`config.mk`:
```
export PLATFORM = ihp-sg13g2
export DESIGN_NAME = hps_cmd_bridge
export DESIGN_NICKNAME = d
export VERILOG_FILES = /design/src/rtl/hps_bridge_pkg.sv /design/src/rtl/hps_cmd_fifo.sv /design/src/rtl/hps_cmd_bridge.sv
export SDC_FILE = /design/constraint.sdc
export NUM_CORES = 1
export LEC_CHECK = 0
export BUFFER_PORTS_ARGS = -buffer_cell sg13g2_buf_4
export CAP_MARGIN = 20
export CORE_MARGIN = 22
export CORE_UTILIZATION = 55
export DETAILED_ROUTE_END_ITERATION = 16
export PLACE_DENSITY = 0.78
export SLEW_MARGIN = 40
export SYNTH_ARGS = -nofsm -noshare
export SYNTH_HDL_FRONTEND = slang
export SYNTH_HIERARCHICAL = 1
export SYNTH_SLANG_ARGS = --single-unit
export TNS_END_PERCENT = 20
```
`constraint.sdc`:
```
create_clock -name clk_clk -period 1.4 [get_ports clk_clk]
set_input_delay 0.21 -clock clk_clk [delete_from_list [all_inputs] [get_ports clk_clk]]
set_output_delay 0.21 -clock clk_clk [all_outputs]
set_load 0.02 [all_outputs]
```
`src/rtl/hps_bridge_pkg.sv`:
```
// Shared constants, response FSM state type and a clog2 helper for the HPS command bridge.
package hps_bridge_pkg;

    // Toggle bit positions inside the PIO word, counted down from DATA_W
    localparam int CMD_REQ_OFS = 1;
    localparam int RSP_ACK_OFS = 2;

    typedef enum logic [0:0] {
        RSP_EMPTY = 1'b0,
        RSP_HELD  = 1'b1
    } rsp_state_t;

    function automatic int clog2(input int n);
        int r;
        r = 0;
        for (int i = 0; i < 31; i++) begin
            if ((1 << i) < n) r = i + 1;
        end
        return r;
    endfunction

endpackage

```
`src/rtl/hps_cmd_fifo.sv`:
```
// First-word fall-through command FIFO with registered valid/full/count flags.
module hps_cmd_fifo
    import hps_bridge_pkg::*;
#(
    parameter int CMD_W = 30,
    parameter int DEPTH = 8,
    localparam int AW   = clog2(DEPTH)
) (
    input  logic             clk,
    input  logic             rst_n,
    input  logic             push,
    input  logic [CMD_W-1:0] wr_data,
    input  logic             pop,
    output logic [CMD_W-1:0] rd_data,
    output logic             rd_valid,
    output logic             full,
    output logic [AW:0]      count
);

    logic [CMD_W-1:0] mem [DEPTH];
    logic [AW:0]      wr_ptr;
    logic [AW:0]      rd_ptr;
    logic [AW:0]      count_nxt;

    always_comb begin
        count_nxt = count;
        case ({push, pop})
            2'b10:   count_nxt = count + 1'b1;
            2'b01:   count_nxt = count - 1'b1;
            default: count_nxt = count;
        endcase
    end

    // Storage is cleared on reset so the head output reads zero while empty after reset
    always_ff @(posedge clk or negedge rst_n) begin
        if (!rst_n) begin
            for (int i = 0; i < DEPTH; i++) mem[i] <= '0;
            wr_ptr   <= '0;
            rd_ptr   <= '0;
            count    <= '0;
            rd_valid <= 1'b0;
            full     <= 1'b0;
        end else begin
            if (push) begin
                mem[wr_ptr[AW-1:0]] <= wr_data;
                wr_ptr              <= wr_ptr + 1'b1;
            end
            if (pop) rd_ptr <= rd_ptr + 1'b1;
            count    <= count_nxt;
            rd_valid <= (count_nxt != '0);
            full     <= (count_nxt == (AW+1)'(DEPTH));
        end
    end

    assign rd_data = mem[rd_ptr[AW-1:0]];

endmodule

```
`src/rtl/hps_cmd_bridge.sv`:
```
// HPS PIO to accelerator command/response bridge using toggle handshakes.
// Optional saturating push counter on port cmd_count when HPS_BRIDGE_CMD_CNT_EN is defined.
module hps_cmd_bridge
    import hps_bridge_pkg::*;
#(
    parameter int DATA_W = 32,
    parameter int DEPTH  = 8,
    localparam int CMD_W = DATA_W - 2,
    localparam int RSP_W = DATA_W - 3
) (
    input  logic              clk_clk,
    input  logic              reset_reset_n,
    input  logic [DATA_W-1:0] pio_out,
    output logic [DATA_W-1:0] pio_in,
    output logic              pio_status,
    output logic              cmd_valid,
    input  logic              cmd_ready,
    output logic [CMD_W-1:0]  cmd_data,
    input  logic              rsp_valid,
    output logic              rsp_ready,
`ifdef HPS_BRIDGE_CMD_CNT_EN
    input  logic [RSP_W-1:0]  rsp_data,
    output logic [15:0]       cmd_count
`else
    input  logic [RSP_W-1:0]  rsp_data
`endif
);

    localparam int AW          = clog2(DEPTH);
    localparam int CMD_REQ_BIT = DATA_W - CMD_REQ_OFS;
    localparam int RSP_ACK_BIT = DATA_W - RSP_ACK_OFS;

    logic             cmd_ack_tgl;
    logic             rsp_ack_q;
    rsp_state_t       rsp_state;
    logic [RSP_W-1:0] rsp_buf;
    logic             cmd_full;
    logic [AW:0]      fifo_count;
    logic             cmd_pending;
    logic             push;
    logic             pop;

    assign cmd_pending = pio_out[CMD_REQ_BIT] != cmd_ack_tgl;
    assign pop         = cmd_valid && cmd_ready;
    // A full FIFO still accepts a push when the head leaves in the same cycle
    assign push        = cmd_pending && ((fifo_count < (AW+1)'(DEPTH)) || pop);

    hps_cmd_fifo #(
        .CMD_W (CMD_W),
        .DEPTH (DEPTH)
    ) u_fifo (
        .clk      (clk_clk),
        .rst_n    (reset_reset_n),
        .push     (push),
        .wr_data  (pio_out[CMD_W-1:0]),
        .pop      (pop),
        .rd_data  (cmd_data),
        .rd_valid (cmd_valid),
        .full     (cmd_full),
        .count    (fifo_count)
    );

    always_ff @(posedge clk_clk or negedge reset_reset_n) begin
        if (!reset_reset_n) begin
            cmd_ack_tgl <= 1'b0;
        end else if (push) begin
            cmd_ack_tgl <= ~cmd_ack_tgl;
        end
    end

    // Response holding register: released only by an HPS ack toggle
    always_ff @(posedge clk_clk or negedge reset_reset_n) begin
        if (!reset_reset_n) begin
            rsp_state <= RSP_EMPTY;
            rsp_ack_q <= 1'b0;
            rsp_buf   <= '0;
        end else begin
            case (rsp_state)
                RSP_EMPTY: begin
                    if (rsp_valid) begin
                        rsp_buf   <= rsp_data;
                        rsp_state <= RSP_HELD;
                    end
                end
                default: begin
                    if (pio_out[RSP_ACK_BIT] != rsp_ack_q) begin
                        rsp_ack_q <= ~rsp_ack_q;
                        rsp_state <= RSP_EMPTY;
                    end
                end
            endcase
        end
    end

    assign rsp_ready  = (rsp_state == RSP_EMPTY);
    assign pio_status = cmd_full;
    assign pio_in     = {cmd_ack_tgl, (rsp_state == RSP_HELD), cmd_full, rsp_buf};

`ifdef HPS_BRIDGE_CMD_CNT_EN
    always_ff @(posedge clk_clk or negedge reset_reset_n) begin
        if (!reset_reset_n) begin
            cmd_count <= '0;
        end else if (push && (cmd_count != 16'hFFFF)) begin
            cmd_count <= cmd_count + 16'd1;
        end
    end
`endif

endmodule

```
=== Word level (Yosys, flattened, before mapping) ===
Cells that the tools add are included.

* Add/subtract/negate cells: 4
* Magnitude comparators: 4
* Eq/ne operators: 5
* Muxes and demuxes: 10
* Bitwise logic cells: 5
* Reduce and logical (&&, ||, !) cells: 7

{| class="wikitable"
|+ Operator list
! operator !! count
|-
| $bwmux 240 || 1
|-
| $bmux 30 s3 || 1
|-
| $demux 30 s3 || 1
|-
| $mux 30 || 3
|-
| $add 4x1->4 const B || 3
|-
| $ge 4x4->1 const B || 2
|-
| $not 3->4 || 2
|-
| $pmux 4 s2 || 1
|-
| $eq 4x4->1 const B || 1
|-
| $lt 4x1->1 const B || 1
|-
| $lt 4x4->1 const B || 1
|-
| $reduce_and 2->1 || 2
|-
| $reduce_bool 4->1 || 1
|-
| $sub 4x1->4 const B || 1
|-
| $logic_and 1x1->1 || 3
|-
| $mux 1 || 3
|-
| $not 1->1 || 3
|-
| $eq 2x1->1 const B || 1
|-
| $eq 2x2->1 const B || 1
|-
| $ne 1x1->1 || 2
|-
| $logic_or 1x1->1 || 1
|}

* Register bits after elaboration: 286
* Bits of input ports: 65

=== Logic depth before layout (Yosys ltp) ===
Gate-level depths: netlist of the first run.

* Depth in word-level cells: 6
* Gate-level depth with buffers: 7

=== By module ===
Netlist of the first run, hierarchy kept.

{| class="wikitable"
|+ By module, submodules not included
! module !! instances !! cells an instance !! area each (um2) !! seq. area each (um2)
|-
| hps_cmd_fifo || 1 || 715 || 21130.5 || 12345.2
|-
| hps_cmd_bridge || 1 || 78 || 2311.5 || 1567.6
|}

=== Least setup slack after synthesis of the first run ===
OpenSTA, ideal clock, no wires.

* Kind: reg2reg
* From: register u_fifo.rd_valid
* To: register u_fifo/mem[120] in the netlist's numbering
* Data arrival time: 1.229 ns
* Data required time: 1.278 ns
* Setup slack: 0.049 ns
* Cell stages (with the launch flop): 8
* Buffers on the path: 2
* Cells stage by stage: dfrbpq_1 -> nand2_1 -> a21oi_1 -> buf_16 -> nand3_1 -> nor2_2 -> buf_8 -> mux2_1

* Cells in the longest elaborated chain, start to end: 3

{| class="wikitable"
|+ RTL lines
! what !! line !! RTL
|-
| start: declaration || hps_cmd_fifo.sv:15 || <nowiki>output logic rd_valid,</nowiki>
|-
| start signal: assignment || hps_cmd_fifo.sv:50 || <nowiki>rd_valid <= (count_nxt != '0);</nowiki>
|-
| $logic_and 1x1->1 || hps_cmd_bridge.sv:44 || <nowiki>assign pop = cmd_valid && cmd_ready;</nowiki>
|-
| $logic_or 1x1->1 || hps_cmd_bridge.sv:46 || <nowiki>assign push = cmd_pending && ((fifo_count < (AW+1)'(DEPTH)) || pop);</nowiki>
|-
| $logic_and 1x1->1 || hps_cmd_bridge.sv:46 ||
|-
| named net push || hps_cmd_bridge.sv:40 || <nowiki>logic push;</nowiki>
|-
| end signal: indexed assignment || hps_cmd_fifo.sv:45 || <nowiki>mem[wr_ptr[AW-1:0]] <= wr_data;</nowiki>
|-
| end: declaration || hps_cmd_fifo.sv:20 || <nowiki>logic [CMD_W-1:0] mem [DEPTH];</nowiki>
|}

The timed path passes the listed nets, and every way through them passes these cells.
A chain may end at the register's enable or synchronous reset.

=== Worst setup path in the final report of the first run ===
* From: register u_fifo.rd_ptr[1]
* To: output cmd_data[16]

* Cells in the longest elaborated chain, start to end: 4

{| class="wikitable"
|+ RTL lines
! what !! line !! RTL
|-
| start: declaration || hps_cmd_fifo.sv:22 || <nowiki>logic [AW:0] rd_ptr;</nowiki>
|-
| start signal: assignment || hps_cmd_fifo.sv:48 || <nowiki>if (pop) rd_ptr <= rd_ptr + 1'b1;</nowiki>
|-
| $not 3->4 (not written as such) || hps_cmd_fifo.sv:55 || <nowiki>assign rd_data = mem[rd_ptr[AW-1:0]];</nowiki>
|-
| $bmux 30 s3 || hps_cmd_fifo.sv:55 ||
|-
| $mux 30 (not written as such) (2 in series) || hps_cmd_fifo.sv:55 ||
|-
| end: declaration || hps_cmd_bridge.sv:18 || <nowiki>output logic [CMD_W-1:0] cmd_data,</nowiki>
|}

Every way passes these cells. The select of a mux whose other input is x is not followed.

==> results.md, run 1 <==
* Tapcell count at 0
* Fin crit period at 1.45 ns
* Leakage at 1160 nW
* Register area at 13900 um^2
* Simple-Gate Fraction of Synth Area at 1.66%
* DP HPWL at 28800 um
* Post-route setup slack at -0.0477 ns
* Crit path to: cmd_data[16]
* First-pass GRT wire length at 59900 um
* CTS Root Cell: buf_8
* Post-synthesis compound-gate area fraction at 0.232%
* Largest net degree at the start of global routing at 9
* Max clock buf depth at 3
* Drt total wl at 38900 um
* Worst EP required at 1.19 ns
* Failing checks: negative setup slack
* Total gr overflow at 0
* Syn_nets at 858
* Final core utilization at 67.1%
* Placed Area at 25800 um^2
* Sink Count at 284
* Area growth syn-to-layout at 20.3%
* Clock Skew at 0.00621 ns
* Final Max Tran Viols at 0
* H-tree depth at 3
* Largest family of logic cells by synthesized area: multiplexers
* CTS tree: done
* DR iter-0 viols at 339
* N_diodes at 0
* Post-route clock period utilization at 103%
* Clk slew on worst S/H paths at 0.03 ns
* Setup Crit Path Kind: reg -> out
* Chip height at 250 um
* Final setup fails at 12
* Worst Setup Start Kind: flop
* CP endpoint kind: output port
* GRT Total Usage at 8.27%
* CTS Hold Bufs at 0
* Crit Reg-Reg Startpoint: cmd_ack_tgl
* Max-cap violations at 0
* Max-fanout violation count at 0
* Drt drc at 0
* Initial antenna violation count at 0
* Synth top area share at 59.3%
* Cell Count, Final, Fillers Out at 1024
* Ys Warns at 4
* RSZ-0062 raised after global routing: yes
* Total core area at 42000 um^2
* Outcome: finished with violations
* Cells after Synth at 793
* Share of layout cells above drive strength 1 at 27.1%
* Fin area at 28200 um^2
* FF-to-FF End: u_fifo/mem[200]
* Worst-Margin Slew at 0.242 ns
* Area contributors post-synth: dfrbpq_1 59%, mux2_1 23%, mux4_1 9.8%
* Avg Cell Area, Syn at 29.6 um^2
* Layout Nets at 1086
* CTS buffer count at 45
* Worst-Skew Late Latency at 0.31 ns
* Synth area leader: dfrbpq_1
* CP startpoint: u_fifo/rd_ptr[1]
* Placed Instances at 972
* Vias after detailed routing at 7051
* Routed wire length per instance at 38.0 um
* Mux contribution to synthesized area at 33.1%
* Crit Path Max Fanout at 8
* Std-Cell Rows at 54
* Hold Path Class: in -> reg
* Final hold violation count at 0
* Cell Pwr Density at 1310 nW/um^2
* Placer Congestion at 0.550
* Post-route ant nets at 0
* Starting density of the core at 55.8%
* Top-level I/O count at 130
* Vias in the first global route at 8063
* Yosys reg bits at 284
* Netlist cell types at 30
* Slew margin rel. at 90.4%
* Peak VDD IR at 26900 uV
* Die area at 62700 um^2
* Footprint of the multi-input gates at 8390 um^2
* Sequential area share after synthesis at 59.3%
* IO buf count at 129
* Fill cells at 1654
* Synth Cell Area at 23400 um^2
* DR vias/cell at 6.89
* WHS at 0.0931 ns
* Crit path DAT at 1.24 ns
* Reg2Reg Setup Slack at 0.07 ns
* R2R cell count at 7
* Die width at 250 um
* Dpl ws at -0.0107 ns
* XOR/XNOR share of the synthesized area at 0.743%
* Max Clk Rate at 691 MHz
* First-pass DRT Iterations at 4
worst min-delay path by stage:
stage,from,end,slack [ns],cells after the start
global placement,u_fifo/mem[94],u_fifo/mem[94],0.31,1
detailed placement,u_fifo/mem[82],u_fifo/mem[82],0.31,1
global route,rsp_data[16],rsp_buf[16],0.05,2
floorplan,u_fifo/wr_ptr[0],u_fifo/wr_ptr[0],0.28,1
CTS,rsp_data[24],rsp_buf[24],0.07,2
finish,rsp_data[16],rsp_buf[16],0.09,2
layer usage:
metal	part of all wire [%]	wire length (um)	GRT usage [%]	vias to the layer above
Metal1	-	-	-	3645
Metal2	55	21400	20.5	3383
Metal3	45	17400	13.4	23
Metal4	0.33	128	0	0
Metal5	0	0	0	-
sequential cells by signal, summed over array words and instances, names as in the netlist:
| name | cells |
|---|---|
| rsp_state | 1 |
| u_fifo/mem | 240 |
| rsp_ack_q | 1 |
| u_fifo/rd_valid | 1 |
| u_fifo/full | 1 |
| u_fifo/count | 4 |
| rsp_buf | 29 |
| u_fifo/wr_ptr | 3 |
| cmd_ack_tgl | 1 |
| u_fifo/rd_ptr | 3 |
kinds of logic (layout without fill, tap and decap cells):
| group | Yosys count | in the layout |
|---|---|---|
| AO/OA/AOI/OAI | 5 | 5 |
| multiplexers | 362 | 362 |
| XOR/XNOR | 12 | 12 |
| AND/OR/NAND/NOR | 39 | 39 |
| buffers and inverters | 91 | 322 |
| flip-flops | 284 | 284 |
cell usage in the layout (no fill, tap or decap), drive strengths merged, types with 3 or more instances in the layout:
master / synthesis / layout
nand4: 4 / 4
mux4: 60 / 60
nand2b: 4 / 4
nor2b: 4 / 4
nand3: 7 / 7
dfrbpq: 284 / 284
buf: 87 / 317
inv: 4 / 5
xor2: 3 / 3
mux2: 302 / 302
xnor2: 9 / 9
nor2: 7 / 7
nand2: 6 / 6
power breakdown:
| part | internal, mW | switching [mW] | total (mW) |
|---|---|---|---|
| Clock | 4.61 | 2.33 | 6.95 |
| Sequential | 16.5 | 1.50 | 18.0 |
| Combinational | 7.60 | 4.28 | 11.9 |
through the flow:
stage                     power (mW)  TNS, ns
after detailed placement        29.6  -0.0410
after global routing            38.3    -2.15
after floorplan                 25.7        0
after global placement          29.4        0
final                           36.9   -0.280
after CTS                       37.0   -0.703
cell type report:
type | count | share of cell area, %
flip-flops and latches | 284 | 49.4
multi-input cells | 418 | 29.7
repair buffers | 268 | 13.6
clock buffers | 49 | 7.19
inverters | 4 | 0.0772
clock inverters | 1 | 0.0386
critical path: stages (launching register included):
cell	delay, ns
dfrbpq_2	0.20
buf_8	0.10
buf_16	0.08
buf_16	0.08
mux4_1	0.22
mux2_1	0.16
buf_8	0.10
repair_timing:
item                                    CTS  global route
resized for setup                        34            10
endpoints found under the setup margin   30            47
endpoints found under the hold margin     0             0
setup buffers                             2             0
synth_stat cells:
| library cell | number |
|---|---|
| mux2_1 | 302 |
| dfrbpq_1 | 284 |
| mux4_1 | 60 |
| buf_1 | 45 |
| buf_8 | 18 |
| buf_4 | 15 |
| xnor2_1 | 9 |
| buf_2 | 7 |
| nand3_1 | 7 |
| inv_1 | 4 |
| nand2_1 | 4 |
| nand4_1 | 4 |
| nor2_2 | 4 |
| nand2b_1 | 3 |
| nor2_1 | 3 |
| xor2_1 | 3 |
| a21o_1 | 2 |
| and2_1 | 2 |
| buf_16 | 2 |
| nand2_2 | 2 |
| nor2b_1 | 2 |
| nor2b_2 | 2 |
| or3_1 | 2 |
| a21oi_1 | 1 |
| a22oi_1 | 1 |
| and3_1 | 1 |
| nand2b_2 | 1 |
| nor3_2 | 1 |
| o21ai_1 | 1 |
| or2_1 | 1 |
Note: power is estimated with default switching activity, not from simulation.
==> inputs of run 2 (changes only) <==
--- a/config.mk
+++ b/config.mk
@@ -10,6 +10,7 @@
 export CORE_MARGIN = 22
 export CORE_UTILIZATION = 55
 export DETAILED_ROUTE_END_ITERATION = 16
+export HOLD_SLACK_MARGIN = 0.05
 export PLACE_DENSITY = 0.78
 export SLEW_MARGIN = 40
 export SYNTH_ARGS = -nofsm -noshare
==> constraint.sdc (replaced) <==
create_clock -name clk_clk -period 1.8 [get_ports clk_clk]
set_input_delay 0.27 -clock clk_clk [delete_from_list [all_inputs] [get_ports clk_clk]]
set_output_delay 0.27 -clock clk_clk [all_outputs]
set_load 0.02 [all_outputs]
==> results.md, run 2 (synthesized netlist as in run 1, its figures left out) <==
* CP delay by family, top: buffers and inverters
* Worst EP required at 1.53 ns (+0.34 ns)
* Largest net degree at the start of global routing at 9 (unchanged)
* Most frequent cells in the layout: 302 x mux2_1, 284 x dfrbpq_1, 136 x buf_4, 87 x buf_1, 60 x mux4_1
* CTS tree: done
* Most frequent CP cell: buf_4
* Fin Setup TNS at 0 ns (+0.280 ns)
* Crit Path Max Fanout at 6 (-2)
* Commonest non-fill, non-tap cell in the layout: mux2_1
* DP HPWL at 29000 um (+0.79%)
* CTS-repair resized insts at 0 (-100%)
* Final Max Tran Viols at 0 (unchanged)
* Std-Cell Rows at 54 (unchanged)
* Leakage at 1170 nW (+1.2%)
* Busiest grt layer: Metal2
* Top-level I/O count at 130 (unchanged)
* DR vias/cell at 6.91 (+0.41%)
* IO buf count at 129 (unchanged)
* Drt total wl at 39000 um (+0.20%)
* Routed wire length per instance at 38.2 um (+0.59%)
* Reg with most FFs: u_fifo/mem
* Fin crit period at 1.71 ns
* Metal2 usage at 19.9% (-0.55 points)
* Vias in the first global route at 7942 (-1.5%)
* Crit path DAT at 1.44 ns (+0.20 ns)
* GRT Total Usage at 8.26% (about the same)
* RSZ-0062 raised after global routing: no
* Clock Skew at 0.00684 ns (+0.000628 ns)
* Flip-flop count of the largest register after layout at 240 (unchanged)
* Worst-Skew Late Latency at 0.30 ns (about the same)
* Initial antenna violation count at 0 (unchanged)
* Post-CTS setup buffers at 0 (-2)
* DR iter-0 viols at 348 (+2.7%)
* Clk slew on worst S/H paths at 0.03 ns (about the same)
* Footprint of the multi-input gates at 8380 um^2 (about the same)
* Worst Setup Start Kind: flop
* Cell Pwr Density at 1020 nW/um^2 (-22%)
* CP cell instances: buf_4, buf_1, mux4_1, mux2_1, buf_4
* Die width at 250 um (unchanged)
* Slew margin rel. at 83.1% (-7.3 points)
* Area growth syn-to-layout at 17.3%
* CTS Hold Bufs at 0 (unchanged)
* Drt drc at 0 (unchanged)
* First-pass GRT wire length at 59800 um (-0.23%)
* Placer Congestion at 0.549 (-0.29%)
* Slowest-stage cell, CP: mux4_1
* Largest regs: u_fifo/mem x240, rsp_buf x29, u_fifo/count x4
* Metal3 usage at 13.8% (+0.42 points)
* Register area at 13900 um^2 (about the same)
* Crit-path max cell delay at 0.29 ns (+0.07 ns)
* Fill cells at 1738 (+5.1%)
* Max Clk Rate at 585 MHz
* CTS buffer count at 45 (unchanged)
* Layout Nets at 1082 (-0.37%)
* Max clock buf depth at 3 (unchanged)
* CP endpoint kind: output port
* Chip height at 250 um (unchanged)
* Total gr overflow at 0 (unchanged)
* H-tree depth at 3 (unchanged)
* Tapcell count at 0 (unchanged)
* Post-route ant nets at 0 (unchanged)
* N_diodes at 0 (unchanged)
* Total core area at 42000 um^2 (unchanged)
* Hold Path Class: in -> reg
* Max-fanout violation count at 0 (unchanged)
* CTS Root Cell: buf_8
* Setup Crit Path Kind: reg -> out
* Final hold violation count at 0 (unchanged)
* Max-cap violations at 0 (unchanged)
* Die area at 62700 um^2 (unchanged)
* Outcome: complete, no violations
* Number of buffers and inverters on the critical path at 3 (-1)
* Sink Count at 284 (unchanged)
* Vias after detailed routing at 7052 (+0.014%)
* Worst-Margin Slew at 0.425 ns (+0.183 ns)
* Global-route Metal4 utilization at 0% (unchanged)
* First-pass DRT Iterations at 4 (unchanged)
* Starting density of the core at 55.8% (unchanged)
* Final core utilization at 65.4% (-1.7 points)
* Peak VDD IR at 15900 uV (-41%)
* Final setup fails at 0 (-12)
* Share of layout cells above drive strength 1 at 23.2% (-3.9 points)
* Post-route clock period utilization at 95.0%
## run 2: per-stage QoR
step | hold WS [ns] | power [mW] | std cells | area [um^2] | setup WS (ns)
after floorplan | 0.276 | 20.0 | 793 | 23400 | 0.423
after global placement | 0.295 | 22.7 | 968 | 25400 | 0.0954
after detailed placement | 0.303 | 22.9 | 970 | 25500 | 0.0574
after CTS | 0.139 | 28.3 | 1020 | 27500 | 0.00955
after global routing | 0.128 | 29.2 | 1020 | 27500 | 0.00838
final | 0.161 | 28.1 | 1020 | 27500 | 0.0906
## run 2: final cells by class
type | instances | area share (%)
timing repair buffer | 264 | 11.4
sequential | 284 | 50.6
clock inverter | 1 | 0.0396
inverter | 4 | 0.0792
clock buffer | 49 | 7.37
multi-input combinational | 418 | 30.5
## run 2: worst reg2reg max path, stage delays in order (launching register included)
cell and delay, ns:
dfrbpq_1 0.19, xnor2_1 0.11, a21oi_1 0.21, nand2b_2 0.15, nor3_2 0.37, buf_4 0.26, mux2_1 0.18
## run 2: power by group
| group | switching [mW] | total, mW | internal [mW] |
|---|---|---|---|
| Sequential | 1.17 | 14.0 | 12.9 |
| Combinational | 3.23 | 8.67 | 5.44 |
| Clock | 1.81 | 5.40 | 3.59 |
| Total | 6.21 | 28.1 | 21.9 |
## run 2: path summary, 6_finish.rpt
kind,cells after the start,from,slack (ns),to
min in group asynchronous,1,reset_reset_n,0.23,u_fifo/mem[94]
max in group asynchronous,5,reset_reset_n,0.93,u_fifo/mem[154]
worst min-delay path,2,rsp_data[23],0.16,rsp_buf[23]
worst min register to register,1,u_fifo/wr_ptr[0],0.31,u_fifo/wr_ptr[0]
worst max-delay path,5,u_fifo/rd_ptr[1],0.09,cmd_data[27]
worst max register to register,6,cmd_ack_tgl,0.21,u_fifo/mem[161]
## run 2: metal layers
layer   vias to the layer above  wire length, um
Metal1                     3633                -
Metal2                     3357            20700
Metal3                       62            17900
Metal4                        0              354
Metal5                        -                0
==> inputs of run 3 (changes only) <==
--- a/config.mk
+++ b/config.mk
@@ -15,6 +15,5 @@
 export SLEW_MARGIN = 40
 export SYNTH_ARGS = -nofsm -noshare
 export SYNTH_HDL_FRONTEND = slang
-export SYNTH_HIERARCHICAL = 1
 export SYNTH_SLANG_ARGS = --single-unit
 export TNS_END_PERCENT = 20
==> results.md, run 3 <==
* Stages on the worst setup path at 5 (unchanged)
* Crit Path Max Fanout at 8 (+2)
* Avg Cell Area, Syn at 29.1 um^2 (-1.7%)
* Synth area leader: dfrbpq_1
* Ys Warns at 1 (-3)
* Worst EP required at 1.53 ns (about the same)
* Sequential area share after synthesis at 59.9% (+0.58 points)
* Chip height at 249 um (-0.40%)
* CTS-repair resized insts at 0 (unchanged)
* Top cells by count, synth: 302 x mux2_1, 284 x dfrbpq_1, 61 x buf_1, 60 x mux4_1, 22 x buf_4
* Post-route clock period utilization at 91.9% (-3.0 points)
* Drt drc at 0 (unchanged)
* DP HPWL at 29300 um (+1.1%)
* CP cell instances: buf_8, buf_2, mux4_1, mux2_1, buf_4
* Max-fanout violation count at 0 (unchanged)
* Wire length on Metal2 at 20900 um (+1.0%)
* Max-cap violations at 0 (unchanged)
* Final hold violation count at 0 (unchanged)
* Max clock buf depth at 3 (unchanged)
* IO buf count at 129 (unchanged)
* WL Metal4 at 314 um (-11%)
* Fin crit period at 1.65 ns (-0.0548 ns)
* Sink Count at 284 (unchanged)
* Top-level I/O count at 130 (unchanged)
* Layout Nets at 1084 (+0.18%)
* Final Max Tran Viols at 0 (unchanged)
* First-pass DRT Iterations at 4 (unchanged)
* Placer Congestion at 0.561 (+2.3%)
* H-tree depth at 3 (unchanged)
* CTS tree: done
* Drt total wl at 39100 um (+0.15%)
* Slowest-stage cell, CP: mux4_1
* Routed wire length per instance at 38.2 um (about the same)
* Hold Path Class: in -> reg
* Top_reg_cell synth: dfrbpq_1
* CTS Hold Bufs at 0 (unchanged)
* Initial antenna violation count at 0 (unchanged)
* Std-Cell Rows at 54 (unchanged)
* Fill cells at 1732 (-0.35%)
* Area contributors post-synth: dfrbpq_1 60%, mux2_1 24%, mux4_1 9.8%
* Crit Reg-Reg Startpoint: cmd_ack_tgl
* Placed Instances at 972 (+0.21%)
* CTS Root Cell: buf_8
* CP startpoint: u_fifo.rd_ptr[0]
* Crit-path max cell delay at 0.28 ns (about the same)
* First-pass GRT wire length at 59800 um (about the same)
* DR vias/cell at 6.90 (-0.15%)
* Worst-Margin Slew at 0.313 ns (-0.111 ns)
* Die area at 62200 um^2 (-0.80%)
* Vias after detailed routing at 7055 (+0.043%)
* CP endpoint kind: output port
* Share of layout cells above drive strength 1 at 21.7% (-1.5 points)
* CTS buffer count at 45 (unchanged)
* R2R cell count at 6 (unchanged)
* DR iter-0 viols at 313 (-10%)
* Largest net degree at the start of global routing at 9 (unchanged)
* Starting density of the core at 55.5% (-0.28 points)
* Post-route ant nets at 0 (unchanged)
* Crit path DAT at 1.38 ns (-0.06 ns)
* Vias in the first global route at 8020 (+0.98%)
* CP delay by family, top: multiplexers
* Leakage at 1160 nW (-0.55%)
* Slew margin rel. at 87.5% (+4.4 points)
* Die width at 249 um (-0.40%)
* Netlist cell types at 26 (-13%)
* Cells after Synth at 799 (+0.76%)
* Peak VDD IR at 21200 uV (+33%)
* Metal3 wire length at 17800 um (-0.61%)
* Worst-Skew Late Latency at 0.31 ns (about the same)
* Register area at 13900 um^2 (about the same)
* Synth top area share at 59.9% (+0.58 points)
* GRT Total Usage at 8.34% (+0.078 points)
* Total gr overflow at 0 (unchanged)
* N_diodes at 0 (unchanged)
* Cell Pwr Density at 1000 nW/um^2 (-1.7%)
* Commonest non-fill, non-tap cell in the layout: mux2_1
* Final setup fails at 0 (unchanged)
* Fin Setup TNS at 0 ns (unchanged)
* Area growth syn-to-layout at 18.0%
* Post-CTS setup buffers at 0 (unchanged)
* Final total power at 27.5 mW (-2.1%)
* Largest regs: u_fifo.mem x240, rsp_buf x29, u_fifo.count x4
* Setup Crit Path Kind: reg -> out
* Cell with the most instances after synthesis: mux2_1
* Tapcell count at 0 (unchanged)
* Synth Cell Area at 23200 um^2 (-0.97%)
* Syn_nets at 864 (+0.70%)
* Yosys reg bits at 284 (unchanged)
* Hold Path Depth at 2 (unchanged)
* Number of buffers and inverters on the critical path at 3 (unchanged)
* Most frequent cells in the layout: 302 x mux2_1, 283 x dfrbpq_1, 135 x buf_4, 99 x buf_1, 60 x mux4_1
* Worst Setup Start Kind: flop
* Cell Count, Final, Fillers Out at 1022 (+0.20%)
* Clock Skew at 0.00820 ns (+0.00136 ns)
* Footprint of the multi-input gates at 8360 um^2 (-0.26%)
* Reg with most FFs: u_fifo.mem
* Total core area at 41800 um^2 (-0.47%)
* Outcome: complete, no violations
* Flip-flop count of the largest register after layout at 240 (unchanged)
* Max Clk Rate at 604 MHz (+3.3%)
* Hold path start: rsp_data[18]
* RSZ-0062 raised after global routing: no
* Clk slew on worst S/H paths at 0.02 ns (about the same)
-- run 3: worst paths after layout --
path	slack, ns	to
worst max register to register	0.31	u_fifo.mem[53]
worst min register to register	0.31	u_fifo.mem[80]
min in group asynchronous	0.20	u_fifo.mem[27]
max in group asynchronous	0.95	u_fifo.mem[141]
worst min-delay path	0.16	rsp_buf[18]
worst max-delay path	0.15	cmd_data[17]
-- run 3: worst register-to-register path, stage by stage, from the launching register on --
cell	delay (ns)
dfrbpq_1	0.21
xnor2_1	0.16
a21oi_2	0.21
nand3_1	0.30
buf_4	0.18
buf_1	0.16
mux2_1	0.16
-- run 3: kinds of logic (layout without fill, tap and decap cells) --
family          count (synthesis)  in the layout  synth area share [%]
compound gates                  6              6                 0.297
xor+xnor                       13             13                 0.813
buf+inv                        97            320                  4.05
flops                         284            284                  59.9
mux                           362            362                  33.5
simple gates                   37             37                  1.46
-- run 3: final cells by class --
cell class | instances | share of cell area [%]
clock inverters | 1 | 0.0398
inverters | 2 | 0.0398
flip-flops and latches | 284 | 50.8
multi-input cells | 418 | 30.5
repair buffers | 268 | 11.2
clock buffers | 49 | 7.40
-- run 3: report_power, final --
part	internal (mW)	switching [mW]
registers	12.7	1.16
logic	5.15	3.04
clock network	3.59	1.82
-- run 3: per-stage QoR --
step / utilization, % / worst slack (ns) / hold WS, ns / area, um^2
after detailed placement: 60.6 / 0.201 / 0.310 / 25300
final: 65.5 / 0.145 / 0.160 / 27400
after global routing: 65.5 / 0.0442 / 0.119 / 27400
after CTS: 65.5 / 0.00113 / 0.130 / 27400
after floorplan: - / 0.569 / 0.299 / 23200
after global placement: 60.6 / 0.243 / 0.308 / 25300
-- run 3: layer usage --
layer	track usage [%]	vias to the layer above	share of wire, %
Metal1	-	3657	-
Metal2	20.3	3335	54
Metal3	13.7	63	46
Metal4	0	0	0.80
Metal5	0	-	0
